--- src/rtl/mem_access_ctrl_if.sv ---
// Signal bundle between the memory-stage sequencer, the EX/MEM register,
// the data cache and the MEM/WB register.
interface mem_access_ctrl_if;
    logic        ex_valid;
    logic        ex_MemRead;
    logic        ex_MemWrite;
    logic        ex_halt;
    logic [31:0] ex_addr;
    logic [31:0] ex_store;
    logic        dhit;
    logic [31:0] dmemload_in;

    logic        dREN;
    logic        dWEN;
    logic [31:0] daddr;
    logic [31:0] dstore;
    logic [31:0] dmemload_out;
    logic        mwb_WEN;
    logic        mwb_flush;
    logic        mem_stall;
    logic        halt_out;
    logic        err_timeout;

    modport master (
        input  ex_valid, ex_MemRead, ex_MemWrite, ex_halt, ex_addr, ex_store,
        input  dhit, dmemload_in,
        output dREN, dWEN, daddr, dstore, dmemload_out,
        output mwb_WEN, mwb_flush, mem_stall, halt_out, err_timeout
    );

    modport slave (
        output ex_valid, ex_MemRead, ex_MemWrite, ex_halt, ex_addr, ex_store,
        output dhit, dmemload_in,
        input  dREN, dWEN, daddr, dstore, dmemload_out,
        input  mwb_WEN, mwb_flush, mem_stall, halt_out, err_timeout
    );
endinterface

--- src/rtl/mem_access_ctrl.sv ---
// Memory-stage access sequencer: issues dcache requests, stalls upstream
// until dhit, drives MEM/WB enable/flush and latches HALT.
module mem_access_ctrl #(
    parameter int unsigned MAX_WAIT = 64
) (
    input  logic               CLK,
    input  logic               nRST,
    mem_access_ctrl_if.master  bus
);

    localparam int unsigned CNT_W = $clog2(MAX_WAIT + 1);

    typedef enum logic [1:0] {
        IDLE   = 2'd0,
        BUSY   = 2'd1,
        HALTED = 2'd2
    } state_t;

    state_t      state_q, state_d;
    logic [31:0] addr_q, addr_d;
    logic [31:0] data_q, data_d;
    logic [31:0] load_q, load_d;
    logic        wr_q, wr_d;
    logic        hreq_q, hreq_d;
    logic        halt_q, halt_d;
    logic        err_q, err_d;
    logic [CNT_W-1:0] cnt_q, cnt_d;

    logic        mem_op;
    logic        dren, dwen;
    logic [31:0] daddr, dstore;
    logic        mwb_wen, mwb_flush, mem_stall;

    assign mem_op = bus.ex_valid & (bus.ex_MemRead | bus.ex_MemWrite);

    always_comb begin
        state_d   = state_q;
        addr_d    = addr_q;
        data_d    = data_q;
        wr_d      = wr_q;
        hreq_d    = hreq_q;
        halt_d    = halt_q;
        err_d     = err_q;
        cnt_d     = cnt_q;
        load_d    = bus.dhit ? bus.dmemload_in : load_q;

        dren      = 1'b0;
        dwen      = 1'b0;
        daddr     = 32'h0;
        dstore    = 32'h0;
        mwb_wen   = 1'b0;
        mwb_flush = 1'b0;
        mem_stall = 1'b0;

        unique case (state_q)
            IDLE: begin
                if (mem_op) begin
                    // A simultaneous read+write request is treated as a store.
                    dwen   = bus.ex_MemWrite;
                    dren   = ~bus.ex_MemWrite;
                    daddr  = bus.ex_addr;
                    dstore = bus.ex_store;
                    addr_d = bus.ex_addr;
                    data_d = bus.ex_store;
                    wr_d   = bus.ex_MemWrite;
                    hreq_d = bus.ex_halt;
                    if (bus.dhit) begin
                        mwb_wen = 1'b1;
                        if (bus.ex_halt) begin
                            halt_d  = 1'b1;
                            state_d = HALTED;
                        end
                    end else begin
                        mem_stall = 1'b1;
                        mwb_flush = 1'b1;
                        state_d   = BUSY;
                    end
                end else if (bus.ex_valid && bus.ex_halt) begin
                    mwb_wen = 1'b1;
                    halt_d  = 1'b1;
                    state_d = HALTED;
                end else begin
                    mwb_wen = 1'b1;
                end
            end

            BUSY: begin
                dwen   = wr_q;
                dren   = ~wr_q;
                daddr  = addr_q;
                dstore = data_q;
                if (bus.dhit) begin
                    mwb_wen = 1'b1;
                    cnt_d   = '0;
                    if (hreq_q) begin
                        halt_d  = 1'b1;
                        state_d = HALTED;
                    end else begin
                        state_d = IDLE;
                    end
                end else begin
                    mem_stall = 1'b1;
                    mwb_flush = 1'b1;
                    if (cnt_q < CNT_W'(MAX_WAIT)) begin
                        cnt_d = cnt_q + CNT_W'(1);
                    end
                    // The request is not abandoned on timeout; only the flag latches.
                    if (cnt_d == CNT_W'(MAX_WAIT)) begin
                        err_d = 1'b1;
                    end
                end
            end

            HALTED: begin
                mem_stall = 1'b1;
                mwb_flush = 1'b1;
            end

            default: begin
                state_d = IDLE;
            end
        endcase

        // While reset is held the request is dropped and MEM/WB gets bubbles.
        if (nRST) begin
            dren      = 1'b0;
            dwen      = 1'b0;
            daddr     = 32'h0;
            dstore    = 32'h0;
            mwb_wen   = 1'b0;
            mwb_flush = 1'b1;
            mem_stall = 1'b0;
        end
    end

    always_ff @(posedge CLK) begin
        if (nRST) begin
            state_q <= IDLE;
            addr_q  <= 32'h0;
            data_q  <= 32'h0;
            load_q  <= 32'h0;
            wr_q    <= 1'b0;
            hreq_q  <= 1'b0;
            halt_q  <= 1'b0;
            err_q   <= 1'b0;
            cnt_q   <= '0;
        end else begin
            state_q <= state_d;
            addr_q  <= addr_d;
            data_q  <= data_d;
            load_q  <= load_d;
            wr_q    <= wr_d;
            hreq_q  <= hreq_d;
            halt_q  <= halt_d;
            err_q   <= err_d;
            cnt_q   <= cnt_d;
        end
    end

    assign bus.dREN         = dren;
    assign bus.dWEN         = dwen;
    assign bus.daddr        = daddr;
    assign bus.dstore       = dstore;
    assign bus.dmemload_out = bus.dhit ? bus.dmemload_in : load_q;
    assign bus.mwb_WEN      = mwb_wen;
    assign bus.mwb_flush    = mwb_flush;
    assign bus.mem_stall    = mem_stall;
    assign bus.halt_out     = halt_q;
    assign bus.err_timeout  = err_q;

    a_wen_flush_excl: assert property (@(posedge CLK) !(mwb_wen && mwb_flush));
    a_ren_wen_excl:   assert property (@(posedge CLK) !(dren && dwen));

endmodule

--- src/flat_wrapper.sv ---
// flat-port wrapper written by rule: the top's interface ports become plain ports
module mem_access_ctrl_flat 
#(
    parameter int unsigned MAX_WAIT = 64
)
  (CLK, nRST, bus_ex_valid, bus_ex_MemRead, bus_ex_MemWrite, bus_ex_halt, bus_ex_addr, bus_ex_store, bus_dhit, bus_dmemload_in, bus_dREN, bus_dWEN, bus_daddr, bus_dstore, bus_dmemload_out, bus_mwb_WEN, bus_mwb_flush, bus_mem_stall, bus_halt_out, bus_err_timeout);
  mem_access_ctrl_if bus_i ();
  input  logic CLK;
  input  logic nRST;
  input wire logic [$bits(bus_i.ex_valid)-1:0] bus_ex_valid;
  input wire logic [$bits(bus_i.ex_MemRead)-1:0] bus_ex_MemRead;
  input wire logic [$bits(bus_i.ex_MemWrite)-1:0] bus_ex_MemWrite;
  input wire logic [$bits(bus_i.ex_halt)-1:0] bus_ex_halt;
  input wire logic [$bits(bus_i.ex_addr)-1:0] bus_ex_addr;
  input wire logic [$bits(bus_i.ex_store)-1:0] bus_ex_store;
  input wire logic [$bits(bus_i.dhit)-1:0] bus_dhit;
  input wire logic [$bits(bus_i.dmemload_in)-1:0] bus_dmemload_in;
  output wire logic [$bits(bus_i.dREN)-1:0] bus_dREN;
  output wire logic [$bits(bus_i.dWEN)-1:0] bus_dWEN;
  output wire logic [$bits(bus_i.daddr)-1:0] bus_daddr;
  output wire logic [$bits(bus_i.dstore)-1:0] bus_dstore;
  output wire logic [$bits(bus_i.dmemload_out)-1:0] bus_dmemload_out;
  output wire logic [$bits(bus_i.mwb_WEN)-1:0] bus_mwb_WEN;
  output wire logic [$bits(bus_i.mwb_flush)-1:0] bus_mwb_flush;
  output wire logic [$bits(bus_i.mem_stall)-1:0] bus_mem_stall;
  output wire logic [$bits(bus_i.halt_out)-1:0] bus_halt_out;
  output wire logic [$bits(bus_i.err_timeout)-1:0] bus_err_timeout;
  assign bus_i.ex_valid = bus_ex_valid;
  assign bus_i.ex_MemRead = bus_ex_MemRead;
  assign bus_i.ex_MemWrite = bus_ex_MemWrite;
  assign bus_i.ex_halt = bus_ex_halt;
  assign bus_i.ex_addr = bus_ex_addr;
  assign bus_i.ex_store = bus_ex_store;
  assign bus_i.dhit = bus_dhit;
  assign bus_i.dmemload_in = bus_dmemload_in;
  assign bus_dREN = bus_i.dREN;
  assign bus_dWEN = bus_i.dWEN;
  assign bus_daddr = bus_i.daddr;
  assign bus_dstore = bus_i.dstore;
  assign bus_dmemload_out = bus_i.dmemload_out;
  assign bus_mwb_WEN = bus_i.mwb_WEN;
  assign bus_mwb_flush = bus_i.mwb_flush;
  assign bus_mem_stall = bus_i.mem_stall;
  assign bus_halt_out = bus_i.halt_out;
  assign bus_err_timeout = bus_i.err_timeout;
  mem_access_ctrl #(.MAX_WAIT(MAX_WAIT)) u_core (.CLK(CLK), .nRST(nRST), .bus(bus_i));
endmodule
--- config.mk ---
export PLATFORM = asap7
export DESIGN_NAME = mem_access_ctrl_flat
export DESIGN_NICKNAME = d
export VERILOG_FILES = /design/src/rtl/mem_access_ctrl_if.sv /design/src/rtl/mem_access_ctrl.sv /design/src/flat_wrapper.sv
export SDC_FILE = /design/constraint.sdc
export NUM_CORES = 1
export LEC_CHECK = 0
export ABC_CLOCK_PERIOD_IN_PS = 430
export BUFFER_PORTS_ARGS = -buffer_cell BUFx2_ASAP7_75t_R
export CORE_MARGIN = 2
export CORE_UTILIZATION = 57
export CORNER = BC
export CTS_CLUSTER_SIZE = 30
export DETAILED_ROUTE_END_ITERATION = 6
export PLACE_DENSITY_LB_ADDON = 0.05
export SYNTH_ARGS = -nofsm -noshare
export SYNTH_HDL_FRONTEND = slang
export SYNTH_SLANG_ARGS = --single-unit
--- constraint.sdc ---
# times in ps, capacitances in fF
create_clock -name CLK -period 430 [get_ports CLK]
set_input_delay 43 -clock CLK [delete_from_list [all_inputs] [get_ports CLK]]
set_output_delay 43 -clock CLK [all_outputs]
set_load 2 [all_outputs]
==> results.sh, run 1 <==
export IMPL_path_class="reg -> out"
export IMPL_cts_htree_levels=3
export IMPL_final_cell_mix="205 x BUFx2, 109 x DFFHQNx1, 75 x INVx1, 69 x OA211x2, 66 x AO32x1"
export IMPL_vias_per_cell=7.304
export IMPL_cp_slowest_cell="AO32x1"
export IMPL_hold_violations=0
export IMPL_p_per_area_nw_per_um2=9426
export IMPL_io_pins=206
export IMPL_cts_tree="built"
export IMPL_timing_rr_end="u_core.addr_q[24]$_SDFFE_PP0P_"
export IMPL_yosysUniqueCellTypes=32
export IMPL_wirelength_um=2058
export IMPL_cts_hold_buffers=0
export IMPL_grt_max_degree=131
export IMPL_cts_setup_buffers=0
export IMPL_core_area_um2=145.0
export IMPL_worst_r2r_cell_count=3
export IMPL_max_cap_violations=0
export IMPL_grt_usage_pct=9.116
export IMPL_synth_nets=772
export IMPL_drt_iter0_markers=229
export IMPL_die_w_um=16.28
export IMPL_place_hpwl_um=1490
export IMPL_yosys_area_top_type="DFFHQNx1"
export IMPL_clk_path_buf_depth=2
export IMPL_cp_slowest_stage_delay_ps=64
export IMPL_syn_area_um2=85.96
export IMPL_period_minus_slack_ps=384.4
export IMPL_syn_inst=669
export IMPL_die_y_um=16.28
export IMPL_tightest_slew_ps=299.5
export IMPL_clk_latency_ps=51
export IMPL_clk_transition_reported_paths_ps=23
export IMPL_fin_ws_ps=45.60
export IMPL_place_ws_ps=150.0
export IMPL_path_cells="AND2x4 -> AND2x4 -> AO32x1 -> AND2x4 -> BUFx2"
export IMPL_drive_gt1_share_pct=57.38
export IMPL_grt_pass1_vias=6273
export IMPL_critPathLaunchType="register"
export IMPL_end_kind="output port"
export IMPL_numPortBuffers=205
export IMPL_drc=0
export IMPL_cts_sinks=109
export IMPL_initial_core_util_pct=59.29
export IMPL_syn_to_final_growth_pct=16.67
export IMPL_first_pass_iters=4
export IMPL_detail_route_wl_per_cell_um=2.235
export IMPL_cts_buffers=9
export IMPL_synth_seq_cells=109
export IMPL_skew_ps=2.969
export IMPL_min_from="nRST"
export IMPL_synth_main_ff_cell="DFFHQNx1"
export IMPL_place_gp_congestion=0.5569
export IMPL_grt_pass1_wl_um=3174
export IMPL_post_route_period_util_pct=89.40
export IMPL_die_area_um2=265.0
export IMPL_holdWs_ps=9.361
export IMPL_hold_path_class="in -> reg"
export IMPL_async_flop_share_pct=0
export IMPL_holdPathStages=2
export IMPL_synth_area_leaders="DFFHQNx1 37%, OA211x2 9.4%, AO32x1 9.0%"
export IMPL_slew_violations=0
export IMPL_layout_commonest_cell="BUFx2"
export IMPL_setup_violations=0
export IMPL_drtAntennaViolNets=0
export IMPL_antenna_cells=0
export IMPL_design_area_um2=100.3
export IMPL_clock_fmax_mhz=2601
export IMPL_synth_avg_cell_area_um2=0.1285
export IMPL_seq_area_frac_synth_pct=36.97
export IMPL_reg2reg_from="u_core.state_q[0]$_SDFFE_PP0P_"
export IMPL_netlist_area_leader_share_pct=36.97
export IMPL_fillers=790
export IMPL_crit_top_cell="AND2x4"
export IMPL_dr_total_vias=6727
export IMPL_power_leakage_nw=67.33
export IMPL_rows=44
export IMPL_tns_ps=0
export IMPL_postCtsResizedCells=0
export IMPL_status="finished clean"
export IMPL_final_nets=931
export IMPL_vdd_ir_drop_max_mv=2.742
export IMPL_relSlewSlack_pct=6.414
export IMPL_rsz0062_at_grt="false"
export IMPL_placed_cell_area_um2=97.69
export IMPL_worstPathArrival_ps=341
export IMPL_r2r_slack_ps=168
export IMPL_worstHoldEndpoint="u_core.cnt_q[0]$_SDFFE_PP0P_"
export IMPL_overflow=0
export IMPL_crit_path_max_fanout=130
export IMPL_power_total_mw=0.9454
export IMPL_clockRootBuffer="BUFx4"
export IMPL_yosys_warnings=1
export IMPL_crit_required_ps=387
## worst max-delay path by stage
stage / from / to / slack, ps / cells past startpoint
6_report: u_core.state_q[0]$_SDFFE_PP0P_ / bus_daddr[18] / 46 / 5
5_1_grt: u_core.state_q[0]$_SDFFE_PP0P_ / bus_daddr[27] / 77 / 5
4_1_cts: u_core.state_q[0]$_SDFFE_PP0P_ / bus_daddr[26] / 96 / 5
3_5_place_dp: bus_ex_MemWrite / bus_daddr[22] / 150 / 6
3_3_place_gp: bus_ex_MemWrite / bus_daddr[19] / 154 / 6
2_1_floorplan: bus_ex_MemWrite / bus_daddr[18] / 234 / 6
## worst max-delay path, delay by kind of cell (launching register included)
family,cells,cell delay [ps]
DFF,1,53
and+or+nand+nor,3,69
buffers and inverters,1,16
AOI/OAI and AO/OA,1,64
## report_power, final
group          internal (mW)  switching [mW]  total (mW)
Combinational          0.118           0.110       0.228
Sequential             0.417         0.00957       0.427
Clock                  0.157           0.134       0.291
## Yosys cell counts (2+ instances only)
library cell	number
AND2x2	61
AND2x4	42
AND3x1	5
AND4x1	2
AND5x1	3
AO21x1	38
AO32x1	66
AOI21x1	5
BUFx12f	9
BUFx2	44
BUFx3	10
DFFHQNx1	109
INVx1	75
NAND2x1	4
NOR2x1	35
OA211x2	69
OA21x2	8
OAI21x1	2
OR2x2	65
OR3x1	4
OR4x1	2
## per-stage QoR
stage	util, %	instances
6_report	69.18	921
5_1_grt	69.18	921
4_1_cts	69.18	921
3_5_place_dp	67.38	905
3_3_place_gp	67.38	905
2_1_floorplan	-	669
## area by class of cell
type | count | area (um2) | area share, %
multi-input combinational | 420 | 44.25 | 44.12
sequential | 109 | 31.78 | 31.69
timing repair buffer | 212 | 15.73 | 15.69
inverter | 76 | 3.353 | 3.344
tap | 88 | 2.566 | 2.559
clock buffer | 15 | 2.493 | 2.486
clock inverter | 1 | 0.1166 | 0.1163
## logic make-up (layout without fill, tap and decap cells)
kind of cell	count (synthesis)	in the layout	share of synthesized area (%)
AND/OR/NAND/NOR	225	225	26.02
AO/OA/AOI/OAI	194	194	25.27
buffers and inverters	140	304	11.55
flip-flops	109	109	36.97
XOR/XNOR	1	1	0.1866
## registers in the layout (all words and copies together), names as in the netlist, 2 cells and up
name and count:
u_core.cnt_q 7, u_core.data_q 32, u_core.state_q 2, u_core.addr_q 32, u_core.load_q 32
## routing by layer
layer / GRT usage [%] / vias to the layer above / routed length [um]
M7: 0 / - / 0
M6: 0 / 0 / 0
M5: 4.504 / 0 / 157
M4: 5.864 / 118 / 307
M3: 15.97 / 489 / 855
M2: 18.73 / 3501 / 738
M1: - / 2619 / -
Power figures use the tool's default switching activity.
==> run 2: changes to the inputs <==
--- a/config.mk
+++ b/config.mk
@@ -5,10 +5,10 @@
 export SDC_FILE = /design/constraint.sdc
 export NUM_CORES = 1
 export LEC_CHECK = 0
-export ABC_CLOCK_PERIOD_IN_PS = 430
+export ABC_CLOCK_PERIOD_IN_PS = 390
 export BUFFER_PORTS_ARGS = -buffer_cell BUFx2_ASAP7_75t_R
 export CORE_MARGIN = 2
-export CORE_UTILIZATION = 57
+export CORE_UTILIZATION = 53
 export CORNER = BC
 export CTS_CLUSTER_SIZE = 30
 export DETAILED_ROUTE_END_ITERATION = 6
==> constraint.sdc (replaced) <==
# times in ps, capacitances in fF
create_clock -name CLK -period 390 [get_ports CLK]
set_input_delay 39 -clock CLK [delete_from_list [all_inputs] [get_ports CLK]]
set_output_delay 39 -clock CLK [all_outputs]
set_load 2 [all_outputs]
==> run 2 against run 1 <==
Effect of this change: clock-buffer cell count is 5 lower; die area grew 5.7%; clock skew increased by 1.3 ps; hold slack worse by 4.0 ps; sequential share of layout area about the same; final cell count grew 0.76%; non-clock buffer count increased by 3; sequential power increased by 10%; worst setup slack better by 1.4 ps; routed wire length barely moved; flip-flop and latch count did not move; critical endpoint is now bus_dstore[8].
==> results.sh, run 2 (synthesized netlist as in run 1, its figures left out) <==
export IMPL_status="finished clean"
export IMPL_final_nets=934
export IMPL_placed_cell_area_um2=97.95
export IMPL_grt_max_degree=131
export IMPL_seq_power_share_pct=48.1
export IMPL_reg2reg_from="u_core.state_q[0]$_SDFFE_PP0P_"
export IMPL_numPortBuffers=205
export IMPL_layout_commonest_cell="BUFx2"
export IMPL_rows=46
export IMPL_tns_ps=0
export IMPL_power_leakage_nw=66.70
export IMPL_cts_hold_buffers=0
export IMPL_worstPathArrival_ps=304
export IMPL_pwr_share_clk_pct=26.4
export IMPL_min_from="nRST"
export IMPL_slew_violations=0
export IMPL_drive_gt1_share_pct=57.54
export IMPL_hold_violations=0
export IMPL_die_w_um=16.74
export IMPL_p_int_mw=0.6921
export IMPL_vias_per_cell=7.209
export IMPL_grt_pass1_vias=6067
export IMPL_overflow=0
export IMPL_power_total_mw=0.9785
export IMPL_r2r_slack_ps=165
export IMPL_cp_slowest_stage_delay_ps=56
export IMPL_postCtsResizedCells=0
export IMPL_crit_top_cell="AND2x4"
export IMPL_skew_ps=4.278
export IMPL_multi_input_area_um2=44.25
export IMPL_worstHoldEndpoint="u_core.cnt_q[0]$_SDFFE_PP0P_"
export IMPL_clock_fmax_mhz=2915
export IMPL_cts_setup_buffers=0
export IMPL_netSwitchingFraction_pct=29.27
export IMPL_wl_m2_um=723
export IMPL_detail_route_wl_per_cell_um=2.216
export IMPL_route_m4_wl_um=294
export IMPL_post_route_period_util_pct=87.95
export IMPL_core_area_um2=156.9
export IMPL_cts_buffers=9
export IMPL_initial_core_util_pct=54.78
export IMPL_fillers=879
export IMPL_dr_total_vias=6690
export IMPL_setup_violations=0
export IMPL_cts_htree_levels=3
export IMPL_cts_sinks=109
export IMPL_worst_r2r_cell_count=5
export IMPL_crit_path_max_fanout=130
export IMPL_rsz0062_at_grt="false"
export IMPL_timing_rr_end="u_core.addr_q[9]$_SDFFE_PP0P_"
export IMPL_combPwrFrac_pct=25.5
export IMPL_cts_tree="built"
export IMPL_grt_pass1_wl_um=3144
export IMPL_max_cap_violations=0
export IMPL_design_area_um2=100.3
export IMPL_routed_wl_m3_um=873
export IMPL_critPathLaunchType="register"
export IMPL_clk_transition_reported_paths_ps=23
export IMPL_drc=0
export IMPL_syn_to_final_growth_pct=16.69
export IMPL_end_kind="output port"
export IMPL_seq_area_um2=31.78
export IMPL_drt_iter0_markers=299
export IMPL_hold_path_class="in -> reg"
export IMPL_p_per_area_nw_per_um2=9755
export IMPL_place_hpwl_um=1504
export IMPL_cp_top_family="simple AND/OR/NAND/NOR gates"
export IMPL_grt_usage_pct=8.548
export IMPL_critPathBufInv=1
export IMPL_vdd_ir_drop_max_mv=2.758
export IMPL_crit_required_ps=351
export IMPL_path_cells="AND2x4 -> AND2x4 -> AO32x1 -> AND2x4 -> BUFx2"
export IMPL_die_y_um=16.74
export IMPL_wirelength_um=2056
export IMPL_tightest_slew_ps=221.6
export IMPL_clk_latency_ps=51
export IMPL_antenna_cells=0
export IMPL_final_cell_mix="205 x BUFx2, 109 x DFFHQNx1, 75 x INVx1, 69 x OA211x2, 66 x AO32x1"
export IMPL_place_gp_congestion=0.5642
export IMPL_first_pass_iters=4
export IMPL_switching_power_mw=0.2864
export IMPL_io_pins=206
export IMPL_drtAntennaViolNets=0
export IMPL_relSlewSlack_pct=30.74
export IMPL_top_regs="u_core.addr_q: 32 flops, u_core.data_q: 32 flops, u_core.load_q: 32 flops"
export IMPL_path_class="reg -> out"
export IMPL_die_area_um2=280.1
export IMPL_clockRootBuffer="BUFx4"
export IMPL_holdPathStages=2
export IMPL_clk_path_buf_depth=2
export IMPL_cp_slowest_cell="AO32x1"
export IMPL_period_minus_slack_ps=343.0
==> run 2: how the worst max path moves through the flow <==
stage / from / depth (start not counted) / slack [ps] / to
2_1_floorplan: u_core.state_q[0]$_SDFFE_PP0P_ / 5 / 200 / bus_daddr[18]
3_3_place_gp: bus_ex_MemWrite / 6 / 122 / bus_dstore[9]
3_5_place_dp: bus_ex_MemWrite / 6 / 119 / bus_daddr[19]
4_1_cts: u_core.state_q[0]$_SDFFE_PP0P_ / 5 / 77 / bus_daddr[19]
5_1_grt: u_core.state_q[0]$_SDFFE_PP0P_ / 5 / 62 / bus_daddr[19]
6_report: u_core.state_q[0]$_SDFFE_PP0P_ / 5 / 47 / bus_dstore[8]
==> run 2: area by class of cell <==
cell class | instances | area share [%]
sequential | 109 | 31.69
timing repair buffer | 215 | 15.83
tap | 92 | 2.674
inverter | 76 | 3.343
multi-input combinational | 420 | 44.11
clock inverter | 6 | 1.003
clock buffer | 10 | 1.352
==> run 2: stage by stage <==
step                setup WS (ps)  std cells  utilization (%)  hold WS, ps
floorplan                   199.8        669                -        43.39
global placement            121.9        912            62.41        46.10
detailed placement          118.7        912            62.41        45.49
CTS                         77.16        928            63.92        3.986
global route                61.99        928            63.92        4.805
finish                      46.98        928            63.92        5.335
==> run 2: power by group through the flow <==
stage,Clock [mW],Combinational (mW),Sequential [mW]
2_1_floorplan,0,0.205,0.486
3_3_place_gp,0,0.246,0.487
3_5_place_dp,0,0.248,0.487
4_1_cts,0.262,0.249,0.471
5_1_grt,0.273,0.260,0.472
6_report,0.258,0.250,0.471
==> run 2: per-layer routing <==
metal  vias to the layer above  share of wire [%]  GRT usage (%)
M7                           -                  0              0
M6                           0                  0              0
M5                           0                8.0          4.577
M4                         127                 14          5.521
M3                         464                 42          14.74
M2                        3474                 35          17.57
M1                        2625                  -              -
==> run 2: worst reg2reg max path, stage delays in order (launching register included) <==
cell,delay [ps]
DFFHQNx1,52
AND2x4,24
NAND2x2,48
BUFx3,50
OR2x2,23
OA211x2,19
==> run 3: changes to the inputs <==
--- a/config.mk
+++ b/config.mk
@@ -7,7 +7,7 @@
 export LEC_CHECK = 0
 export ABC_CLOCK_PERIOD_IN_PS = 390
 export BUFFER_PORTS_ARGS = -buffer_cell BUFx2_ASAP7_75t_R
-export CORE_MARGIN = 2
+export CORE_MARGIN = 1
 export CORE_UTILIZATION = 53
 export CORNER = BC
 export CTS_CLUSTER_SIZE = 30
==> run 3 against run 2 <==
Effect of this change: clock power down 3%; cell area down 0.51%; first-iteration DRC count down 0.67%.
==> results.sh, run 3 (synthesized netlist as in run 1, its figures left out) <==
export IMPL_cts_htree_levels=3
export IMPL_cts_hold_buffers=0
export IMPL_slew_violations=0
export IMPL_fin_ws_ps=64.51
export IMPL_numPortBuffers=205
export IMPL_place_gp_congestion=0.5720
export IMPL_critPathLaunchType="register"
export IMPL_cts_buffers=9
export IMPL_clockRootBuffer="BUFx4"
export IMPL_netSwitchingFraction_pct=28.34
export IMPL_path_class="reg -> out"
export IMPL_overflow=0
export IMPL_min_from="nRST"
export IMPL_final_cell_mix="206 x BUFx2, 109 x DFFHQNx1, 75 x INVx1, 69 x OA211x2, 66 x AO32x1"
export IMPL_grt_max_degree=131
export IMPL_period_minus_slack_ps=325.5
export IMPL_clock_fmax_mhz=3072
export IMPL_clk_path_buf_depth=2
export IMPL_hold_path_class="in -> reg"
export IMPL_grt_pass1_vias=6237
export IMPL_die_w_um=14.74
export IMPL_vias_per_cell=7.170
export IMPL_drc=0
export IMPL_place_ws_ps=118.4
export IMPL_max_cap_violations=0
export IMPL_switching_power_mw=0.2746
export IMPL_rows=46
export IMPL_grt_pass1_wl_um=2864
export IMPL_p_int_mw=0.6942
export IMPL_worstPathArrival_ps=286
export IMPL_rsz0062_at_grt="false"
export IMPL_dr_total_vias=6647
export IMPL_r2r_slack_ps=167
export IMPL_vdd_ir_drop_max_mv=3.196
export IMPL_post_route_period_util_pct=83.46
export IMPL_layout_commonest_cell="BUFx2"
export IMPL_antenna_cells=0
export IMPL_syn_to_final_growth_pct=16.10
export IMPL_core_area_um2=157.6
export IMPL_tns_ps=0
export IMPL_relSlewSlack_pct=45.75
export IMPL_end_kind="output port"
export IMPL_cts_tree="built"
export IMPL_p_per_area_nw_per_um2=9708
export IMPL_die_area_um2=217.1
export IMPL_combPwrFrac_pct=25.6
export IMPL_fillers=892
export IMPL_first_pass_iters=4
export IMPL_tightest_slew_ps=173.6
export IMPL_die_y_um=14.74
export IMPL_detail_route_wl_per_cell_um=1.972
export IMPL_worst_r2r_cell_count=5
export IMPL_cts_setup_buffers=0
export IMPL_power_leakage_nw=66.61
export IMPL_seq_power_share_pct=48.6
export IMPL_reg2reg_from="u_core.state_q[0]$_SDFFE_PP0P_"
export IMPL_multi_input_area_um2=44.25
export IMPL_drtAntennaViolNets=0
export IMPL_status="finished clean"
export IMPL_skew_ps=3.252
export IMPL_cts_sinks=109
export IMPL_clk_transition_reported_paths_ps=23
export IMPL_hold_violations=0
export IMPL_timing_rr_end="u_core.data_q[13]$_SDFFE_PP0P_"
export IMPL_top_regs="u_core.addr_q: 32 flops, u_core.data_q: 32 flops, u_core.load_q: 32 flops"
export IMPL_crit_path_max_fanout=130
export IMPL_final_nets=933
export IMPL_io_pins=206
export IMPL_grt_usage_pct=10.11
export IMPL_power_total_mw=0.9689
export IMPL_drt_iter0_markers=297
export IMPL_crit_required_ps=351
export IMPL_pwr_share_clk_pct=25.8
export IMPL_initial_core_util_pct=54.54
export IMPL_drive_gt1_share_pct=57.49
export IMPL_holdPathStages=2
export IMPL_setup_violations=0
export IMPL_worstHoldEndpoint="u_core.data_q[7]$_SDFFE_PP0P_"
export IMPL_clk_latency_ps=51
export IMPL_place_hpwl_um=1285
export IMPL_postCtsResizedCells=0
export IMPL_seq_area_um2=31.78
export IMPL_wirelength_um=1828
run 3: metal layers:
layer / global-route usage (%) / up-vias / part of all wire [%] / wire length [um]
M1: - / 2623 / - / -
M2: 21.73 / 3436 / 36 / 659
M3: 18.85 / 465 / 45 / 821
M4: 4.799 / 123 / 13 / 232
M5: 4.440 / 0 / 6.3 / 115
M6: 0 / 0 / 0 / 0
M7: 0 / - / 0 / 0
run 3: how the worst max path moves through the flow:
stage / slack (ps) / cells after the start / endpoint / from
final: 65 / 5 / bus_dstore[9] / u_core.state_q[0]$_SDFFE_PP0P_
after global routing: 54 / 5 / bus_dstore[10] / u_core.state_q[0]$_SDFFE_PP0P_
after detailed placement: 118 / 6 / bus_daddr[27] / bus_ex_MemWrite
after global placement: 122 / 6 / bus_daddr[20] / bus_ex_MemWrite
after floorplan: 200 / 5 / bus_daddr[18] / u_core.state_q[0]$_SDFFE_PP0P_
after CTS: 73 / 5 / bus_daddr[27] / u_core.state_q[0]$_SDFFE_PP0P_
run 3: worst max-delay path, cell delays in order (launching register included):
cell      delay [ps]
DFFHQNx1          53
AND2x4            24
AND2x4            49
AO32x1            50
AND2x4            15
BUFx2             15
run 3: stage by stage:
stage | utilization (%) | std cells | instance area [um2] | hold slack [ps]
after floorplan | - | 669 | 85.96 | 43.39
after global placement | 62.13 | 911 | 97.92 | 46.26
after detailed placement | 62.13 | 911 | 97.92 | 45.25
after CTS | 63.32 | 927 | 99.80 | 3.783
after global routing | 63.32 | 927 | 99.80 | 1.568
final | 63.32 | 927 | 99.80 | 5.249
run 3: final cells by class:
type / count / area share [%]
timing repair buffer: 214 / 15.88
tap: 92 / 2.688
inverter: 76 / 3.360
multi-input combinational: 420 / 44.34
sequential: 109 / 31.85
clock buffer: 12 / 1.549
clock inverter: 4 / 0.3360
run 3: power by group through the flow:
stage | clock (mW) | sequential [mW] | combinational [mW]
after floorplan | 0 | 0.486 | 0.205
after global routing | 0.265 | 0.472 | 0.259
after CTS | 0.254 | 0.471 | 0.248
after global placement | 0 | 0.487 | 0.244
after detailed placement | 0 | 0.487 | 0.247
final | 0.250 | 0.471 | 0.248
